This design was run with modified .lib files in place of the original ASAP7 PDK's. Gate delays, capacitances and power were changed (see the excerpt below), so these are not the results of the original ASAP7. The PDK's .lef, .gds and wire RC files are unchanged.

<file path="src/rtl/forwarding_unit_if.sv">
// rtl/forwarding_unit_if.sv - ID instruction input and EX/MEM stage and forward outputs of the forwarding unit
interface forwarding_unit_if;
  logic [15:0] iInstruction;
  logic [5:0]  oInstr_EX;
  logic [5:0]  oInstr_MEM;
  logic        oForwardA_EX;
  logic        oForwardA_MEM;
  logic        oForwardB_EX;
  logic        oForwardB_MEM;

  modport master (
    output iInstruction,
    input  oInstr_EX, oInstr_MEM,
    input  oForwardA_EX, oForwardA_MEM, oForwardB_EX, oForwardB_MEM
  );

  modport slave (
    input  iInstruction,
    output oInstr_EX, oInstr_MEM,
    output oForwardA_EX, oForwardA_MEM, oForwardB_EX, oForwardB_MEM
  );
endinterface

</file>
<file path="src/rtl/forwarding_unit.sv">
// rtl/forwarding_unit.sv - two-stage opcode pipeline with accumulator A/B forwarding detection
module forwarding_unit (
  input  logic               clk,
  input  logic               reset_n,
  forwarding_unit_if.slave   bus
);

  localparam logic [1:0] CLS_NOP   = 2'b00;
  localparam logic [1:0] CLS_ALU   = 2'b01;
  localparam logic [1:0] CLS_LOAD  = 2'b10;
  localparam logic [1:0] CLS_STORE = 2'b11;

  logic [5:0] r_instr_ex;
  logic [5:0] r_instr_mem;
  logic [5:0] w_instr_id;

  logic w_id_reads_a;
  logic w_id_reads_b;
  logic w_ex_writes_a;
  logic w_ex_writes_b;
  logic w_mem_writes_a;
  logic w_mem_writes_b;

  function automatic logic f_writes(input logic [5:0] f, input logic reg_sel);
    f_writes = ((f[5:4] == CLS_ALU) || (f[5:4] == CLS_LOAD)) && (f[0] == reg_sel);
  endfunction

  function automatic logic f_reads(input logic [5:0] f, input logic reg_sel);
    f_reads = ((f[5:4] == CLS_ALU) || (f[5:4] == CLS_STORE)) && (f[0] == reg_sel);
  endfunction

  assign w_instr_id = bus.iInstruction[15:10];

  // Async clear makes the stages read as NOP the moment reset asserts.
  always_ff @(posedge clk or negedge reset_n) begin
    if (!reset_n) begin
      r_instr_ex  <= 6'b000000;
      r_instr_mem <= 6'b000000;
    end else begin
      r_instr_ex  <= w_instr_id;
      r_instr_mem <= r_instr_ex;
    end
  end

  assign w_id_reads_a   = f_reads(w_instr_id, 1'b0);
  assign w_id_reads_b   = f_reads(w_instr_id, 1'b1);
  assign w_ex_writes_a  = f_writes(r_instr_ex, 1'b0);
  assign w_ex_writes_b  = f_writes(r_instr_ex, 1'b1);
  assign w_mem_writes_a = f_writes(r_instr_mem, 1'b0);
  assign w_mem_writes_b = f_writes(r_instr_mem, 1'b1);

  // The EX copy is younger, so it shadows any MEM writer of the same register.
  assign bus.oForwardA_EX  = w_id_reads_a & w_ex_writes_a;
  assign bus.oForwardA_MEM = w_id_reads_a & w_mem_writes_a & ~w_ex_writes_a;
  assign bus.oForwardB_EX  = w_id_reads_b & w_ex_writes_b;
  assign bus.oForwardB_MEM = w_id_reads_b & w_mem_writes_b & ~w_ex_writes_b;

  assign bus.oInstr_EX  = r_instr_ex;
  assign bus.oInstr_MEM = r_instr_mem;

endmodule

</file>
<file path="src/flat_wrapper.sv">
// flat-port wrapper written by rule: the top's interface ports become plain ports
module forwarding_unit_flat 
  (clk, reset_n, bus_iInstruction, bus_oInstr_EX, bus_oInstr_MEM, bus_oForwardA_EX, bus_oForwardA_MEM, bus_oForwardB_EX, bus_oForwardB_MEM);
  forwarding_unit_if bus_i ();
  input  logic clk;
  input  logic reset_n;
  input wire logic [$bits(bus_i.iInstruction)-1:0] bus_iInstruction;
  output wire logic [$bits(bus_i.oInstr_EX)-1:0] bus_oInstr_EX;
  output wire logic [$bits(bus_i.oInstr_MEM)-1:0] bus_oInstr_MEM;
  output wire logic [$bits(bus_i.oForwardA_EX)-1:0] bus_oForwardA_EX;
  output wire logic [$bits(bus_i.oForwardA_MEM)-1:0] bus_oForwardA_MEM;
  output wire logic [$bits(bus_i.oForwardB_EX)-1:0] bus_oForwardB_EX;
  output wire logic [$bits(bus_i.oForwardB_MEM)-1:0] bus_oForwardB_MEM;
  assign bus_i.iInstruction = bus_iInstruction;
  assign bus_oInstr_EX = bus_i.oInstr_EX;
  assign bus_oInstr_MEM = bus_i.oInstr_MEM;
  assign bus_oForwardA_EX = bus_i.oForwardA_EX;
  assign bus_oForwardA_MEM = bus_i.oForwardA_MEM;
  assign bus_oForwardB_EX = bus_i.oForwardB_EX;
  assign bus_oForwardB_MEM = bus_i.oForwardB_MEM;
  forwarding_unit u_core (.clk(clk), .reset_n(reset_n), .bus(bus_i));
endmodule
</file>
<file path="config.mk">
export PLATFORM = asap7
export DESIGN_NAME = forwarding_unit_flat
export DESIGN_NICKNAME = d
export VERILOG_FILES = /design/src/rtl/forwarding_unit_if.sv /design/src/rtl/forwarding_unit.sv /design/src/flat_wrapper.sv
export SDC_FILE = /design/constraint.sdc
export NUM_CORES = 1
export LEC_CHECK = 0
export ABC_AREA = 1
export BC_NLDM_LIB_FILES = /design/modified/asap7sc7p5t_AO_RVT_FF_nldm_211120.lib /design/modified/asap7sc7p5t_INVBUF_RVT_FF_nldm_220122.lib /design/modified/asap7sc7p5t_OA_RVT_FF_nldm_211120.lib /design/modified/asap7sc7p5t_SIMPLE_RVT_FF_nldm_211120.lib /design/modified/asap7sc7p5t_SEQ_RVT_FF_nldm_220123.lib
export BUFFER_PORTS_ARGS = -buffer_cell BUFx2_ASAP7_75t_R
export CORE_AREA = 1.5 1.5 5.6 5.8
export CORNER = BC
export CTS_BUF_LIST = BUFx4_ASAP7_75t_R
export DETAILED_ROUTE_END_ITERATION = 16
export DIE_AREA = 0 0 7.1 7.3
export PLACE_DENSITY_LB_ADDON = 0.05
export SETUP_SLACK_MARGIN = 40.0
export SYNTH_ARGS = -nofsm -noshare
export SYNTH_HDL_FRONTEND = slang
export SYNTH_SLANG_ARGS = --single-unit
</file>
<file path="constraint.sdc">
# times in ps, capacitances in fF
create_clock -name clk -period 260 [get_ports clk]
set_input_delay 13 -clock clk [delete_from_list [all_inputs] [get_ports clk]]
set_output_delay 13 -clock clk [all_outputs]
set_load 2 [all_outputs]
</file>
<file path="asap7_excerpts/config.mk">
# Some lines of asap7/config.mk
# A value set with ?= is a default, which the design's own settings replace.
export DONT_USE_CELLS          = *x1p*_ASAP7* *xp*_ASAP7*
export DONT_USE_CELLS          += SDF* ICG*
export IO_PLACER_H             ?= M4
export IO_PLACER_V             ?= M5
export MIN_ROUTING_LAYER       ?= M2
export MIN_CLK_ROUTING_LAYER   ?= M4
export MAX_ROUTING_LAYER       ?= M7
</file>
<file path="asap7_excerpts/tech.lef">
# Some lines of asap7/lef/asap7_tech_1x_201209.lef
LAYER M1
  TYPE ROUTING ;
  DIRECTION VERTICAL ;
  PITCH 0.036 ;
  WIDTH 0.018 ;
END M1
LAYER M2
  TYPE ROUTING ;
  DIRECTION HORIZONTAL ;
  WIDTH 0.018 ;
  PITCH 0.045 0.036 ;
END M2
LAYER M3
  TYPE ROUTING ;
  DIRECTION VERTICAL ;
  PITCH 0.036 ;
  WIDTH 0.018 ;
END M3
LAYER M4
  TYPE ROUTING ;
  DIRECTION HORIZONTAL ;
  PITCH 0.048 ;
  WIDTH 0.024 ;
END M4
LAYER M5
  TYPE ROUTING ;
  DIRECTION VERTICAL ;
  PITCH 0.048 ;
  WIDTH 0.024 ;
END M5
LAYER M6
  TYPE ROUTING ;
  DIRECTION HORIZONTAL ;
  PITCH 0.064 ;
  WIDTH 0.032 ;
END M6
LAYER M7
  TYPE ROUTING ;
  DIRECTION VERTICAL ;
  PITCH 0.064 ;
  WIDTH 0.032 ;
  TYPE ROUTING ;
  DIRECTION VERTICAL ;
END M7
# Some lines of asap7/lef/asap7sc7p5t_28_R_1x_220121a.lef
SITE asap7sc7p5t
  CLASS CORE ;
  SIZE 0.054 BY 0.270 ;
END asap7sc7p5t
</file>
<file path="asap7_excerpts/setRC.tcl">
# Some lines of asap7/setRC.tcl
# Resistance in kohm and capacitance in fF, per um of wire. Final timing uses extracted values instead.
set_layer_rc -layer M2 -resistance 4.62311E-02 -capacitance 1.84542E-01
set_layer_rc -layer M3 -resistance 3.63251E-02 -capacitance 1.53955E-01
set_layer_rc -layer M4 -resistance 2.03083E-02 -capacitance 1.89434E-01
set_layer_rc -layer M5 -resistance 1.93005E-02 -capacitance 1.71593E-01
set_layer_rc -layer M6 -resistance 1.18619E-02 -capacitance 1.76146E-01
set_layer_rc -layer M7 -resistance 1.25311E-02 -capacitance 1.47030E-01
set_wire_rc -signal -resistance 3.23151E-02 -capacitance 1.73323E-01
set_wire_rc -clock -resistance 5.13971E-02 -capacitance 1.44549E-01
</file>
<file path="asap7_excerpts/modified/cells.lib">
/* modified .lib: these are not the original PDK's values */
/* An excerpt, not the whole library; the values are the modified ones that the flow read. Cells:
   for some kinds of gate, the type with the most instances after synthesis (run 1). Some cells of
   the worst setup path after layout (run 1) are included. Delay tables are given for some arcs of
   that path, cut to the rows and columns near its slews and loads. Further tables are examples,
   with their first few index points only. All files have the units and conditions of the first.
   Everything else is left out. */
/* /design/modified/asap7sc7p5t_INVBUF_RVT_FF_nldm_220122.lib (modified) */
library (asap7sc7p5t_INVBUF_RVT_FF_nldm_211120) {
  delay_model : table_lookup;
  capacitive_load_unit (1,ff);
  leakage_power_unit : "1pW";
  time_unit : "1ps";
  voltage_unit : "1V";
  nom_voltage : 0.77;
  lu_table_template (delay_template_7x7_x1) {
    variable_1 : input_net_transition;
    variable_2 : total_output_net_capacitance;
  }
  power_lut_template (power_template_7x7_x1) {
    variable_1 : input_transition_time;
    variable_2 : total_output_net_capacitance;
  }
  cell (BUFx3_ASAP7_75t_R) {
    area : 0.08748;
    pin (Y) {
      direction : output;
      function : "A";
      timing () {
        related_pin : "A";
        timing_sense : positive_unate;
        timing_type : combinational;
        cell_rise (delay_template_7x7_x1) {
          index_1 ("10, 20");
          index_2 ("1.44, 2.88");
          values ( \
            "14.9657, 16.8465", \
            "18.0411, 19.9443" \
          );
        }
      }
    }
    pin (A) {
      direction : input;
      capacitance : 0.707383;
      rise_capacitance : 0.707233;
      fall_capacitance : 0.707383;
    }
  }
  cell (INVx1_ASAP7_75t_R) {
    area : 0.04374;
    leakage_power () {
      value : 25.4406;
    }
    pin (Y) {
      direction : output;
      function : "!A";
      timing () {
        related_pin : "A";
        timing_sense : negative_unate;
        timing_type : combinational;
        cell_rise (delay_template_7x7_x1) {
          index_1 ("5, 10, 20");
          index_2 ("0.72, 1.44, 2.88");
          values ( \
            "5.45694, 7.53187, 11.5949", \
            "7.00985, 9.29875, 13.3435", \
            "9.20752, 12.2479, 17.0388" \
          );
        }
      }
      internal_power () {
        related_pin : "A";
        rise_power (power_template_7x7_x1) {
          index_1 ("5, 10, 20");
          index_2 ("0.72, 1.44");
          values ( \
            "0.0983518, 0.101293", \
            "0.0946959, 0.0964662", \
            "0.0959729, 0.0966647" \
          );
        }
      }
    }
    pin (A) {
      direction : input;
      capacitance : 0.868319;
      rise_capacitance : 0.868271;
      fall_capacitance : 0.868319;
    }
  }
}
/* /design/modified/asap7sc7p5t_SIMPLE_RVT_FF_nldm_211120.lib (modified) */
library (asap7sc7p5t_SIMPLE_RVT_FF_nldm_250407) {
  lu_table_template (delay_template_7x7) {
    variable_1 : input_net_transition;
    variable_2 : total_output_net_capacitance;
  }
  power_lut_template (power_template_7x7) {
    variable_1 : input_transition_time;
    variable_2 : total_output_net_capacitance;
  }
  cell (AND3x2_ASAP7_75t_R) {
    area : 0.10206;
    pin (Y) {
      direction : output;
      function : "(A * B * C)";
      timing () {
        related_pin : "B";
        timing_sense : positive_unate;
        timing_type : combinational;
        cell_rise (delay_template_7x7) {
          index_1 ("20, 40");
          index_2 ("1.44, 2.88");
          values ( \
            "29.797, 33.5167", \
            "34.0068, 37.799" \
          );
        }
      }
    }
    pin (A) {
      direction : input;
      capacitance : 0.608337;
      rise_capacitance : 0.607536;
      fall_capacitance : 0.608337;
    }
    pin (B) {
      direction : input;
      capacitance : 0.569472;
      rise_capacitance : 0.569472;
      fall_capacitance : 0.559256;
    }
    pin (C) {
      direction : input;
      capacitance : 0.600332;
      rise_capacitance : 0.600332;
      fall_capacitance : 0.589319;
    }
  }
  cell (AND4x2_ASAP7_75t_R) {
    area : 0.11664;
    cell_leakage_power : 98.2074;
    leakage_power () {
      value : 98.2074;
    }
    pin (Y) {
      direction : output;
      function : "(A * B * C * D)";
    }
    pin (A) {
      direction : input;
      capacitance : 0.610869;
      rise_capacitance : 0.609864;
      fall_capacitance : 0.610869;
    }
    pin (B) {
      direction : input;
      capacitance : 0.570687;
      rise_capacitance : 0.570687;
      fall_capacitance : 0.560526;
    }
    pin (C) {
      direction : input;
      capacitance : 0.568571;
      rise_capacitance : 0.568571;
      fall_capacitance : 0.558081;
    }
    pin (D) {
      direction : input;
      capacitance : 0.585061;
      rise_capacitance : 0.585061;
      fall_capacitance : 0.57369;
    }
  }
  cell (NAND2x1_ASAP7_75t_R) {
    area : 0.08748;
    cell_leakage_power : 75.2135;
    leakage_power () {
      value : 75.2135;
    }
    pin (Y) {
      direction : output;
      function : "(!A) + (!B)";
      timing () {
        related_pin : "A";
        timing_sense : negative_unate;
        timing_type : combinational;
        cell_rise (delay_template_7x7) {
          index_1 ("20, 40, 80");
          index_2 ("0.72, 1.44");
          values ( \
            "22.8674, 27.3251", \
            "30.6761, 36.405", \
            "42.0864, 49.601" \
          );
        }
      }
    }
    pin (A) {
      direction : input;
      capacitance : 0.981872;
      rise_capacitance : 0.981872;
      fall_capacitance : 0.951232;
    }
    pin (B) {
      direction : input;
      capacitance : 0.9833;
      rise_capacitance : 0.981835;
      fall_capacitance : 0.9833;
    }
  }
  cell (TIEHIx1_ASAP7_75t_R) {
    area : 0.04374;
    cell_leakage_power : 0.648635;
    leakage_power () {
      value : 0.648635;
    }
    pin (H) {
      direction : output;
      function : "1";
    }
  }
  cell (XOR2x2_ASAP7_75t_R) {
    area : 0.16038;
    cell_leakage_power : 225.54;
    leakage_power () {
      value : 225.54;
    }
    pin (Y) {
      direction : output;
      function : "(A * !B) + (!A * B)";
      timing () {
        related_pin : "A";
        timing_sense : non_unate;
        timing_type : combinational;
        cell_rise (delay_template_7x7) {
          index_1 ("5, 10");
          index_2 ("1.44, 2.88, 5.76");
          values ( \
            "25.3486, 28.1855, 33.0148", \
            "26.9587, 29.8002, 34.6286" \
          );
        }
      }
      internal_power () {
        related_pin : "B";
        rise_power (power_template_7x7) {
          index_1 ("5, 10");
          index_2 ("1.44, 2.88, 5.76");
          values ( \
            "1.44397, 1.45905, 1.48393", \
            "1.4303, 1.44843, 1.46812" \
          );
        }
      }
    }
    pin (A) {
      direction : input;
      capacitance : 1.15516;
      rise_capacitance : 1.06571;
      fall_capacitance : 1.15516;
    }
    pin (B) {
      direction : input;
      capacitance : 1.25482;
      rise_capacitance : 1.25482;
      fall_capacitance : 1.24723;
    }
  }
}
/* /design/modified/asap7sc7p5t_SEQ_RVT_FF_nldm_220123.lib (modified) */
library (asap7sc7p5t_SEQ_RVT_FF_nldm_220123) {
  lu_table_template (delay_template_7x7) {
    variable_1 : input_net_transition;
    variable_2 : total_output_net_capacitance;
  }
  power_lut_template (passive_power_template_7x1) {
    variable_1 : input_transition_time;
  }
  cell (DFFASRHQNx1_ASAP7_75t_R) {
    area : 0.37908;
    leakage_power () {
      value : 276.473;
    }
    pin (QN) {
      direction : output;
      function : "IQN";
      timing () {
        related_pin : "CLK";
        timing_sense : non_unate;
        timing_type : rising_edge;
        cell_fall (delay_template_7x7) {
          index_1 ("5, 10, 20");
          index_2 ("2.88, 5.76, 11.52");
          values ( \
            "82.2916, 99.2462, 126.589", \
            "84.9983, 101.948, 129.29", \
            "89.9344, 106.885, 134.222" \
          );
        }
      }
    }
    pin (CLK) {
      direction : input;
      capacitance : 0.62894;
      rise_capacitance : 0.62894;
      fall_capacitance : 0.628698;
      internal_power () {
        when : "(!D * !RESETN * !SETN * !QN)";
        rise_power (passive_power_template_7x1) {
          index_1 ("5, 10, 20");
          values ( \
            "0.384675, 0.379109, 0.373718" \
          );
        }
      }
    }
    pin (D) {
      direction : input;
      capacitance : 0.779286;
      rise_capacitance : 0.779286;
      fall_capacitance : 0.775639;
    }
    pin (RESETN) {
      direction : input;
      capacitance : 1.00364;
      rise_capacitance : 1.00364;
      fall_capacitance : 1.00038;
    }
    pin (SETN) {
      direction : input;
      capacitance : 1.45558;
      rise_capacitance : 1.45264;
      fall_capacitance : 1.45558;
    }
    ff (IQN,IQNN) {
      clear : "!SETN";
      clocked_on : "CLK";
      next_state : "!D";
      preset : "!RESETN";
    }
  }
}
</file>
(results with the modified .lib)
==> Word level (Yosys, flattened, before mapping) <==
Index checks and enable logic that the tools add are counted.
W data, S select, Z words.
{ "classes": {"order_cmp": 0, "n_shift": 0, "reduce_logical": 9, "div_mod_pow": 0, "bitwise_logic": 11, "n_addsub": 0, "n_mul": 0, "n_eq_ne": 6, "n_mux": 0} }
{ "op_table": {"columns": ["op", "n"], "rows": [
  ["$and A1 B1 Y1", 6],
  ["$eq A2 B1 Y1 const B", 3],
  ["$eq A2 B2 Y1 const B", 3],
  ["$logic_and A1 B1 Y1", 6],
  ["$not A1 Y1", 5],
  ["$logic_or A1 B1 Y1", 3]
]} }
{ "totals": {"input_bits": 18, "mem_bits_rw": 0, "ff_bits": 12, "romBits": 0, "output_inout_bits": 16, "memories": 0, "latch_bits": 0, "elab_cells": 28} }

==> Longest topological paths before layout <==
Gate-level depths: netlist (run 1).
{ "logic_depth": {"depth_word": 5, "ltp_mapped": 3, "depth_no_buf": 3} }

==> Worst setup path before layout (run 1) <==
No wires, ideal clock.
{ "synth_timing": {"kind": "flip-flop to output port", "from": "register u_core.r_instr_ex[5] (netlist: u_core.bus.oInstr_EX[5])", "to": "output port bus_oForwardA_MEM", "path_stages_with_launch": 4, "setup_slack_ps": 88.0, "arrival_time_ps": 159.0, "path_buffers": 0, "required_time_ps": 247.0, "path_cell_list": "DFFASRHQNx1 XOR2x2 NAND2x1 AND3x2"} }
{ "synth_between": {"elab_chain_len": 5, "word_cells_on_any_way": 6, "cone_classes": "eq/ne (2); bitwise (2); reduce/logical (2)"} }
{ "synth_lines": {"columns": ["item", "line_no", "source"], "rows": [
  ["from (decl)", "forwarding_unit.sv:13", "logic [5:0] r_instr_ex;"],
  ["from (signal assigned)", "forwarding_unit.sv:40", "r_instr_ex <= w_instr_id;"],
  ["$eq A2 B1 Y1 or $eq A2 B2 Y1 (tied branches)", "forwarding_unit.sv:25", "f_writes = ((f[5:4] == CLS_ALU) || (f[5:4] == CLS_LOAD)) && (f[0] == reg_sel);"],
  ["$logic_or A1 B1 Y1 *", "forwarding_unit.sv:25", null],
  ["$logic_and A1 B1 Y1 *", "forwarding_unit.sv:25", null],
  ["$not A1 Y1 *", "forwarding_unit.sv:54", "assign bus.oForwardA_MEM = w_id_reads_a & w_mem_writes_a & ~w_ex_writes_a;"],
  ["$and A1 B1 Y1 *", "forwarding_unit.sv:54", null],
  ["to (decl)", "flat_wrapper.sv:11", "output wire logic [$bits(bus_i.oForwardA_MEM)-1:0] bus_oForwardA_MEM;"]
]} }
Mark *: on every way between the ends. The rest lies on a longest branch, timed or not.

==> Final worst setup path (run 1) <==
{ "layout_timing": {"from": "register u_core.r_instr_ex[0] (netlist: u_core.bus.oInstr_EX[0])", "to": "output port bus_oForwardA_MEM"} }
{ "layout_between": {"elab_chain_len": 4} }
{ "layout_lines": {"columns": ["item", "line_no"], "rows": [
  ["$not A1 Y1", "forwarding_unit.sv:25"],
  ["$logic_and A1 B1 Y1", "forwarding_unit.sv:25"],
  ["$not A1 Y1", "forwarding_unit.sv:54"],
  ["$and A1 B1 Y1", "forwarding_unit.sv:54"]
]} }
Every way passes these cells.

==> Cells and area after synthesis (run 1), for the excerpt's cell types <==
{ "synth_cells_by_type": {"columns": ["cell", "n", "area_um2"], "rows": [
  ["DFFASRHQNx1", 12, 4.549],
  ["INVx1", 12, 0.525],
  ["XOR2x2", 2, 0.321],
  ["AND4x2", 2, 0.233],
  ["AND3x2", 2, 0.204],
  ["NAND2x1", 2, 0.175],
  ["TIEHIx1", 1, 0.044],
  ["other types (2)", 3, 0.248],
  ["all cells", 36, 6.299]
]} }

==> Cell delays on the worst setup path of the routed design (run 1) <==
Extracted parasitics: loads include the wires, and delays are computed at the effective capacitance, not at the whole load.
{ "layout_launch": {"kind": "flip-flop to output port", "launch_clock_arrival_ps": 41.7} }
{ "layout_arcs": {"columns": ["cell", "pins", "edge_in_out", "input_wire_delay_ps", "in_slew_ps", "load_fF", "arc_delay_ps"], "rows": [
  ["DFFASRHQNx1", "CLK to QN", "rise to fall", 0.0, 14.8, 4.37, 95.9],
  ["NAND2x1", "A to Y", "fall to rise", 0.5, 62.8, 0.70, 37.0],
  ["AND3x2", "B to Y", "rise to rise", 0.1, 37.5, 0.83, 31.8],
  ["BUFx3", "A to Y", "rise to rise", 0.1, 11.2, 2.23, 16.3]
]} }
{ "layout_path_end": {"arrival_time_ps": 223.6, "required_time_ps": 247.0, "setup_slack_ps": 23.4} }

(results with the modified .lib)
==> results.toml, run 1 <==
[worst_setup_path]
cp-start-kind = "register"
crit_arrival_ps = 224
cp_cell_sequence = "NAND2x1 -> AND3x2 -> BUFx3"
crit_slowest_cell = "DFFASRHQNx1"
cp.required_ps = 247
end_kind = "output pin"
cpPeakStageDelay_ps = 96
crit_fanout = 3
path_buf_inv = 1
critPathTopFamily = "flip-flops"
critPathKind = "register to output pin"

[layout]
multi_input_area_um2 = 1.11
final_cells = 128
final_cell_mix = "41 x BUFx2, 13 x INVx1, 12 x DFFASRHQNx1, 12 x TIEHIx1, 6 x BUFx3"
fin_util_pct = 70.2
drive_gt1_share_pct = 58.2
fin_area_um2 = 11.5
antenna_cells = 0
nets = 117
layout_commonest_cell = "BUFx2"
ff_latch_area_um2 = 4.55
fillCellCount = 95
syn2layout_area_growth_pct = 82.9

[route]
drc_errors = 0
first_pass_iters = 2
num_vias = 517
drtAntennaViolNets = 0
drt_iter0_markers = 7
routed_wl_um = 131
avgViaCountPerCell = 4.04
wl_per_cell_um = 1.02

[global_route]
grt-busiest-layer = "M3"
grt_util_all_layers_pct = 3.35
use_m3_pct = 7.50
grt_pass1_wl_um = 211
grt_pass1_vias = 526
grt.overflow.total = 0
grt_max_degree = 13
m2_usage_pct = 5.00
m4_usage_pct = 2.43

[floorplan]
start_util_pct = 38.4
num_rows = 15
dieArea_um2 = 51.8
die_w_um = 7.10
core_um2 = 16.4
fp.dieH_um = 7.30
io-pin-count = 34

[clock_tree]
h-tree-depth = 1
clock-sinks = 12
insertion_delay_ps = 42
root_buffer = "BUFx4"
numCtsBuffers = 3
cts_max_path_buffers = 2
clkTransAtPathRegs_ps = 15
cts_tree = "built"

[sta]
min_period_over_period_pct = 91.0
post-route-worst-setup-slack_ps = 23.4
rsz0062_at_grt = "true"
worstMarginPinSlew_ps = 65.9
max_freq_mhz = 4230
hold_viol = 0
setup_viol = 0
slew_violations = 0
relSlewSlack_pct = 79.4
worst_clock_skew_ps = 1.74
period_minus_slack_ps = 237
whs_ps = 1.59
fin_setup_tns_ps = 0

[placed_design]
hpwl_um = 98.5
io_buffers = 23
post_dp_cell_area_um2 = 9.33
gp_congestion = 0.509
dp_slack_ps = 68.9
placed_cells = 100

[logic_synthesis]
synth.area.top_cells = "DFFASRHQNx1 72%, INVx1 8.3%, XOR2x2 5.1%"
synth_adder_area_share_pct = 0
synthSimpleGateAreaFrac_pct = 12.5
yosysSeqAreaShare_pct = 72.2
ys_seq_elements = 12
synth_xor_area_share_pct = 5.09
syn_area_per_cell_um2 = 0.175
yosysTopAreaCellShare_pct = 72.2
syn-cell-area_um2 = 6.30
synth_comb_area_leader = "simple AND/OR/NAND/NOR gates"
yosysTopAreaCell = "DFFASRHQNx1"
syn_inst = 36
yosysWarningCount = 1
synth-compound-area-share_pct = 0
synth.distinct_cells = 9

[status]
status = "finished clean"

[worst_hold_path]
hp-class = "input port to register"

[pwr]
pwr_density_cell_mw_per_mm2 = 13100
fin_total_pwr_mw = 0.150
peakVddDrop_mv = 3.17
p_leak_nw = 5.57

[flow_run]
drv_cap = 0
==> flip-flops by register name (all words and copies together), names as in the netlist <==
signal and flops:
u_core.bus.oInstr_EX 6, u_core.bus.oInstr_MEM 6
==> Yosys cell counts <==
| cell | instances |
|---|---|
| TIEHIx1 | 1 |
| NAND2x1 | 2 |
| INVx3 | 1 |
| XOR2x2 | 2 |
| AND3x1 | 2 |
| DFFASRHQNx1 | 12 |
| INVx1 | 12 |
| AND4x2 | 2 |
| AND3x2 | 2 |
==> cells by family after synthesis <==
logic type,after synthesis
DFF,12
other,1
xor gates and xnor gates,2
buffers and inverters,13
and+or+nand+nor,8
==> worst min-delay path, stage by stage <==
cell	delay (ps)
BUFx2	12
BUFx2	14
BUFx2	14
BUFx2	14
==> report_power, final <==
part	internal, mW	switching [mW]	total (mW)
Combinational	0.0144	0.0140	0.0284
Sequential	0.0670	0.00231	0.0693
Clock	0.0265	0.0262	0.0527
Total	0.108	0.0425	0.150
==> area by class of cell <==
type | instances | area share [%]
sequential | 12 | 39.5
clock inverter | 1 | 0.380
tie | 12 | 4.56
inverter | 13 | 5.19
tap | 30 | 7.59
timing repair buffer | 47 | 30.5
multi-input combinational | 10 | 9.62
clock buffer | 3 | 2.66
==> routing by layer <==
| layer | wire [um] | vias to the layer above |
|---|---|---|
| M7 | 0 | - |
| M6 | 0 | 0 |
| M5 | 4 | 0 |
| M4 | 15 | 13 |
| M3 | 68 | 35 |
| M2 | 43 | 256 |
| M1 | - | 213 |
==> worst paths after layout <==
kind,from,end,slack (ps),cells past startpoint
max reg2reg,u_core.bus.oInstr_EX[5],u_core.bus.oInstr_MEM[5],122,2
max,u_core.bus.oInstr_EX[0],bus_oForwardA_MEM,23,3
min in group asynchronous,reset_n,u_core.bus.oInstr_MEM[1],12,5
min reg2reg,u_core.bus.oInstr_EX[2],u_core.bus.oInstr_MEM[2],58,1
min,bus_iInstruction[12],u_core.bus.oInstr_EX[2],2,4
max in group asynchronous,reset_n,u_core.bus.oInstr_EX[0],232,5
==> timing repair <==
item                                   CTS  global route
setup buffers                            2             0
pin swaps                                2             3
hold buffers                            22             0
setup endpoints to repair                4             4
resized for setup                        3             1
endpoints found under the hold margin   18             0
Note: power is estimated with default switching activity, not from simulation.
==> run 2: changes to the inputs <==
==> constraint.sdc (replaced) <==
# times in ps, capacitances in fF
create_clock -name clk -period 280 [get_ports clk]
set_input_delay 14 -clock clk [delete_from_list [all_inputs] [get_ports clk]]
set_output_delay 14 -clock clk [all_outputs]
set_load 2 [all_outputs]
(results with the modified .lib)
==> run 2 against run 1 <==
Total power fell by 7.3%. Cell count stayed put. Clock power is 7.0% lower. Flip-flop and latch count stayed put. Critical path depth stayed put. Via count is 0.77% lower. Sequential share of layout area is 0.15 points higher. Clock-buffer cell count unchanged. Register-to-register slack better by 20 ps. Setup slack improved by 17 ps. Largest cell class unchanged. Largest power group unchanged.
==> results.toml, run 2 (synthesis results as in run 1) <==
[status]
status = "finished clean"

[placed_design]
io_buffers = 23
placed_cells = 100
dp_slack_ps = 87.9
gp_congestion = 0.509
hpwl_um = 98.5

[pwr]
p_leak_nw = 5.49
pwr_density_cell_mw_per_mm2 = 12200
peakVddDrop_mv = 2.95
fin_total_pwr_mw = 0.139

[worst_setup_path]
end_kind = "output pin"
rr_endpoint = "u_core.bus.oInstr_MEM[5]"
r2r_cells = 2
worst-r2r-setup-slack_ps = 142
cp_cell_sequence = "NAND2x1 -> AND3x2 -> BUFx2"
cpPeakStageDelay_ps = 96
critPathKind = "register to output pin"
cp-start-kind = "register"
reg2reg_from = "u_core.bus.oInstr_EX[5]"
cp.required_ps = 266
crit_fanout = 3
crit_slowest_cell = "DFFASRHQNx1"
crit_arrival_ps = 225

[sta]
slew_violations = 0
worstMarginPinSlew_ps = 66.1
fin_setup_tns_ps = 0
worst_clock_skew_ps = 1.72
min_period_over_period_pct = 85.4
period_minus_slack_ps = 239
max_freq_mhz = 4180
setup_viol = 0
post-route-worst-setup-slack_ps = 40.9
rsz0062_at_grt = "true"
hold_viol = 0
relSlewSlack_pct = 79.4

[clock_tree]
clock-sinks = 12
cts_max_path_buffers = 2
numCtsBuffers = 3
cts_tree = "built"
clkTransAtPathRegs_ps = 15
root_buffer = "BUFx4"
insertion_delay_ps = 42
h-tree-depth = 1

[flow_run]
drv_cap = 0

[route]
routed_wl_um = 132
drt_iter0_markers = 7
drtAntennaViolNets = 0
num_vias = 513
first_pass_iters = 2
drc_errors = 0
wl_per_cell_um = 1.03
avgViaCountPerCell = 4.01

[layout]
multi_input_area_um2 = 1.11
drive_gt1_share_pct = 58.2
antenna_cells = 0
final_cells = 128
fillCellCount = 97
ff_latch_area_um2 = 4.55
final_cell_mix = "44 x BUFx2, 13 x INVx1, 12 x DFFASRHQNx1, 12 x TIEHIx1"
nets = 117
layout_commonest_cell = "BUFx2"
syn2layout_area_growth_pct = 82.2

[global_route]
grt.overflow.total = 0
grt_pass1_vias = 525
grt_max_degree = 13
grt_util_all_layers_pct = 3.35
grt_pass1_wl_um = 211

[worst_hold_path]
hp-class = "input port to register"
hp-start = "bus_iInstruction[12]"
whs_path_depth = 4
min_to = "u_core.bus.oInstr_EX[2]"

[floorplan]
core_um2 = 16.4
num_rows = 15
fp.dieH_um = 7.30
die_w_um = 7.10
io-pin-count = 34
dieArea_um2 = 51.8
start_util_pct = 38.4
## run 2: what timing repair did
| item | 4_1_cts | 5_1_grt |
|---|---|---|
| hold buffers | 22 | 0 |
| gates resized for setup | 0 | 1 |
| hold endpoints to repair | 18 | 0 |
| setup buffers | 2 | 0 |
| setup endpoints to repair | 1 | 2 |
| pin swaps | 2 | 2 |
## run 2: power by group
| part | total, mW | leakage, nW | switching, mW | internal [mW] |
|---|---|---|---|---|
| clock network | 0.0490 | 0.207 | 0.0244 | 0.0246 |
| logic | 0.0262 | 3.21 | 0.0130 | 0.0132 |
| registers | 0.0643 | 2.07 | 0.00215 | 0.0622 |
## run 2: worst max-delay path by stage
stage / from / to / slack, ps
CTS: u_core.bus.oInstr_EX[4] / bus_oForwardA_MEM / 42
detailed placement: u_core.bus.oInstr_EX[5] / bus_oForwardA_MEM / 88
global placement: u_core.bus.oInstr_EX[5] / bus_oForwardA_MEM / 88
finish: u_core.bus.oInstr_EX[0] / bus_oForwardA_MEM / 41
global route: u_core.bus.oInstr_EX[5] / bus_oForwardA_MEM / 34
floorplan: u_core.bus.oInstr_EX[5] / bus_oForwardA_MEM / 107
## run 2: layer usage
layer | vias to the layer above | wire, um | global-route usage [%]
M1 | 213 | - | -
M2 | 254 | 44 | 5.00
M3 | 33 | 67 | 7.50
M4 | 13 | 14 | 2.43
M5 | 0 | 5 | 1.44
M6 | 0 | 0 | 0
M7 | - | 0 | 0
## run 2: worst max-delay path: cells and delay by family, from the launching register on
kind / cells / cell delay (ps)
buffers and inverters: 1 / 18
flip-flops: 1 / 96
AND/OR/NAND/NOR: 2 / 69
## run 2: final cells by class
cell class	instances	area share (%)
inverter	13	5.21
tap	30	7.62
clock buffer	3	2.67
multi-input combinational	10	9.66
tie	12	4.57
sequential	12	39.6
clock inverter	1	0.381
timing repair buffer	47	30.2
## run 2: per-stage QoR
stage          hold WS, ps  instance area, um^2  util (%)
2_1_floorplan        -15.7                 6.78         -
3_3_place_gp          4.89                 9.33      56.9
5_1_grt               1.36                 11.5      70.0
6_report              2.60                 11.5      70.0
3_5_place_dp          5.16                 9.33      56.9
4_1_cts               2.10                 11.5      69.9
==> run 3: changes to the inputs <==
--- a/config.mk
+++ b/config.mk
@@ -7,7 +7,7 @@
 export LEC_CHECK = 0
 export ABC_AREA = 1
 export BC_NLDM_LIB_FILES = /design/modified/asap7sc7p5t_AO_RVT_FF_nldm_211120.lib /design/modified/asap7sc7p5t_INVBUF_RVT_FF_nldm_220122.lib /design/modified/asap7sc7p5t_OA_RVT_FF_nldm_211120.lib /design/modified/asap7sc7p5t_SIMPLE_RVT_FF_nldm_211120.lib /design/modified/asap7sc7p5t_SEQ_RVT_FF_nldm_220123.lib
-export BUFFER_PORTS_ARGS = -buffer_cell BUFx2_ASAP7_75t_R
+export BUFFER_PORTS_ARGS = -buffer_cell BUFx4_ASAP7_75t_R
 export CORE_AREA = 1.5 1.5 5.6 5.8
 export CORNER = BC
 export CTS_BUF_LIST = BUFx4_ASAP7_75t_R
(results with the modified .lib)
==> run 3 against run 2 <==
Design area rose by 5.6%. Clock skew fell by 1.5 ps. Combinational power rose by 16%. First-iteration DRC count rose by 86%. Hold slack improved by 2.4 ps. Largest cell class unchanged. Highest routed layer unchanged.
==> results.toml, run 3 (synthesis results as in run 1) <==
[layout]
syn2layout_area_growth_pct = 92.3
fillCellCount = 87
ff_latch_area_um2 = 4.55
nets = 117
drive_gt1_share_pct = 58.8
fin_area_um2 = 12.1
multi_input_area_um2 = 1.11
layout_commonest_cell = "BUFx4"
antenna_cells = 0
final_cell_mix = "25 x BUFx4, 21 x BUFx2, 12 x INVx1, 12 x DFFASRHQNx1, 12 x TIEHIx1"

[route]
drt_iter0_markers = 13
avgViaCountPerCell = 4.17
routed_wl_um = 137
drt-m2-wl_um = 43
first_pass_iters = 2
drtAntennaViolNets = 0
wl_m3_um = 70
wl_m4_um = 15
wl_per_cell_um = 1.08
drc_errors = 0
num_vias = 530

[sta]
period_minus_slack_ps = 240
whs_ps = 4.99
relSlewSlack_pct = 84.0
worst_clock_skew_ps = 0.219
slew_violations = 0
min_period_over_period_pct = 85.8
hold_viol = 0
fin_setup_tns_ps = 0
worstMarginPinSlew_ps = 51.1
rsz0062_at_grt = "true"
max_freq_mhz = 4160
setup_viol = 0

[floorplan]
core_um2 = 16.4
start_util_pct = 38.4
io-pin-count = 34
die_w_um = 7.10
num_rows = 15
dieArea_um2 = 51.8
fp.dieH_um = 7.30

[clock_tree]
insertion_delay_ps = 41
h-tree-depth = 1
clock-sinks = 12
root_buffer = "BUFx4"
cts_tree = "built"
clkTransAtPathRegs_ps = 15
numCtsBuffers = 3
cts_max_path_buffers = 2

[global_route]
grt_util_all_layers_pct = 3.71
grt_pass1_wl_um = 227
grt_max_degree = 13
grt.overflow.total = 0
grt_pass1_vias = 549

[flow_run]
drv_cap = 0

[placed_design]
post_dp_cell_area_um2 = 10.0
hpwl_um = 98.2
io_buffers = 23
gp_congestion = 0.492

[worst_setup_path]
startpoint = "u_core.bus.oInstr_EX[4]"
reg2reg_from = "u_core.bus.oInstr_EX[5]"
crit_fanout = 4
cp.required_ps = 266
critPathKind = "register to output pin"
end_kind = "output pin"
cp-start-kind = "register"
crit_arrival_ps = 226

[worst_hold_path]
hp-class = "input port to asynchronous set/reset pin"

[pwr]
p_leak_nw = 6.13
pwr_density_cell_mw_per_mm2 = 11600
peakVddDrop_mv = 3.23

[status]
status = "finished clean"
==> run 3: worst max-delay path, cell delays in order (launching register included) <==
cell and delay (ps):
DFFASRHQNx1 81, XOR2x2 35, NAND2x1 18, AND3x2 29
BUFx4 22
==> run 3: report_power, final <==
part | total [mW] | leakage (nW) | switching [mW] | internal, mW
sequential | 0.0640 | 2.07 | 0.00177 | 0.0622
combinational | 0.0305 | 3.87 | 0.0135 | 0.0169
clock | 0.0465 | 0.194 | 0.0225 | 0.0241
==> run 3: per-layer routing <==
| metal | vias to the layer above | GRT usage [%] | part of all wire, % |
|---|---|---|---|
| M7 | - | 0 | 0 |
| M6 | 0 | 0 | 0 |
| M5 | 0 | 2.12 | 5.1 |
| M4 | 16 | 2.60 | 11 |
| M3 | 31 | 7.88 | 51 |
| M2 | 271 | 5.66 | 31 |
| M1 | 212 | - | - |
==> run 3: final cells by class <==
type | instances | share of cell area [%]
tap | 30 | 7.22
clock buffer | 3 | 2.53
timing repair buffer | 47 | 34.3
inverter | 13 | 4.93
tie | 12 | 4.33
multi-input combinational | 10 | 9.15
sequential | 12 | 37.5
==> run 3: final timing paths <==
| kind | cells past startpoint | slack (ps) | endpoint |
|---|---|---|---|
| worst max-delay path | 4 | 40 | bus_oForwardB_MEM |
| worst min-delay path | 4 | 5 | u_core.bus.oInstr_MEM[4] |
| worst max register to register | 2 | 144 | u_core.bus.oInstr_MEM[5] |
| worst min register to register | 1 | 58 | u_core.bus.oInstr_MEM[3] |
| max in group asynchronous | 4 | 259 | u_core.bus.oInstr_EX[2] |
| min in group clk | 4 | 10 | u_core.bus.oInstr_EX[2] |
==> run 3: stage by stage <==
step / worst slack (ps) / total power, mW / util, % / instances
6_report: 39.8 / 0.141 / 73.9 / 127
5_1_grt: 34.9 / 0.145 / 73.9 / 127
2_1_floorplan: 107 / 0.0755 / - / 47
4_1_cts: 42.2 / 0.141 / 73.8 / 127
3_3_place_gp: 84.2 / 0.0886 / 61.0 / 100
3_5_place_dp: 83.2 / 0.0886 / 61.0 / 100
==> run 3: repair_timing <==
item,4_1_cts,5_1_grt
gates resized for setup,0,1
endpoints found under the setup margin,2,2
endpoints found under the hold margin,18,0
cloned,0,0
pin swaps,1,0
setup buffers,3,0
hold buffers,21,0
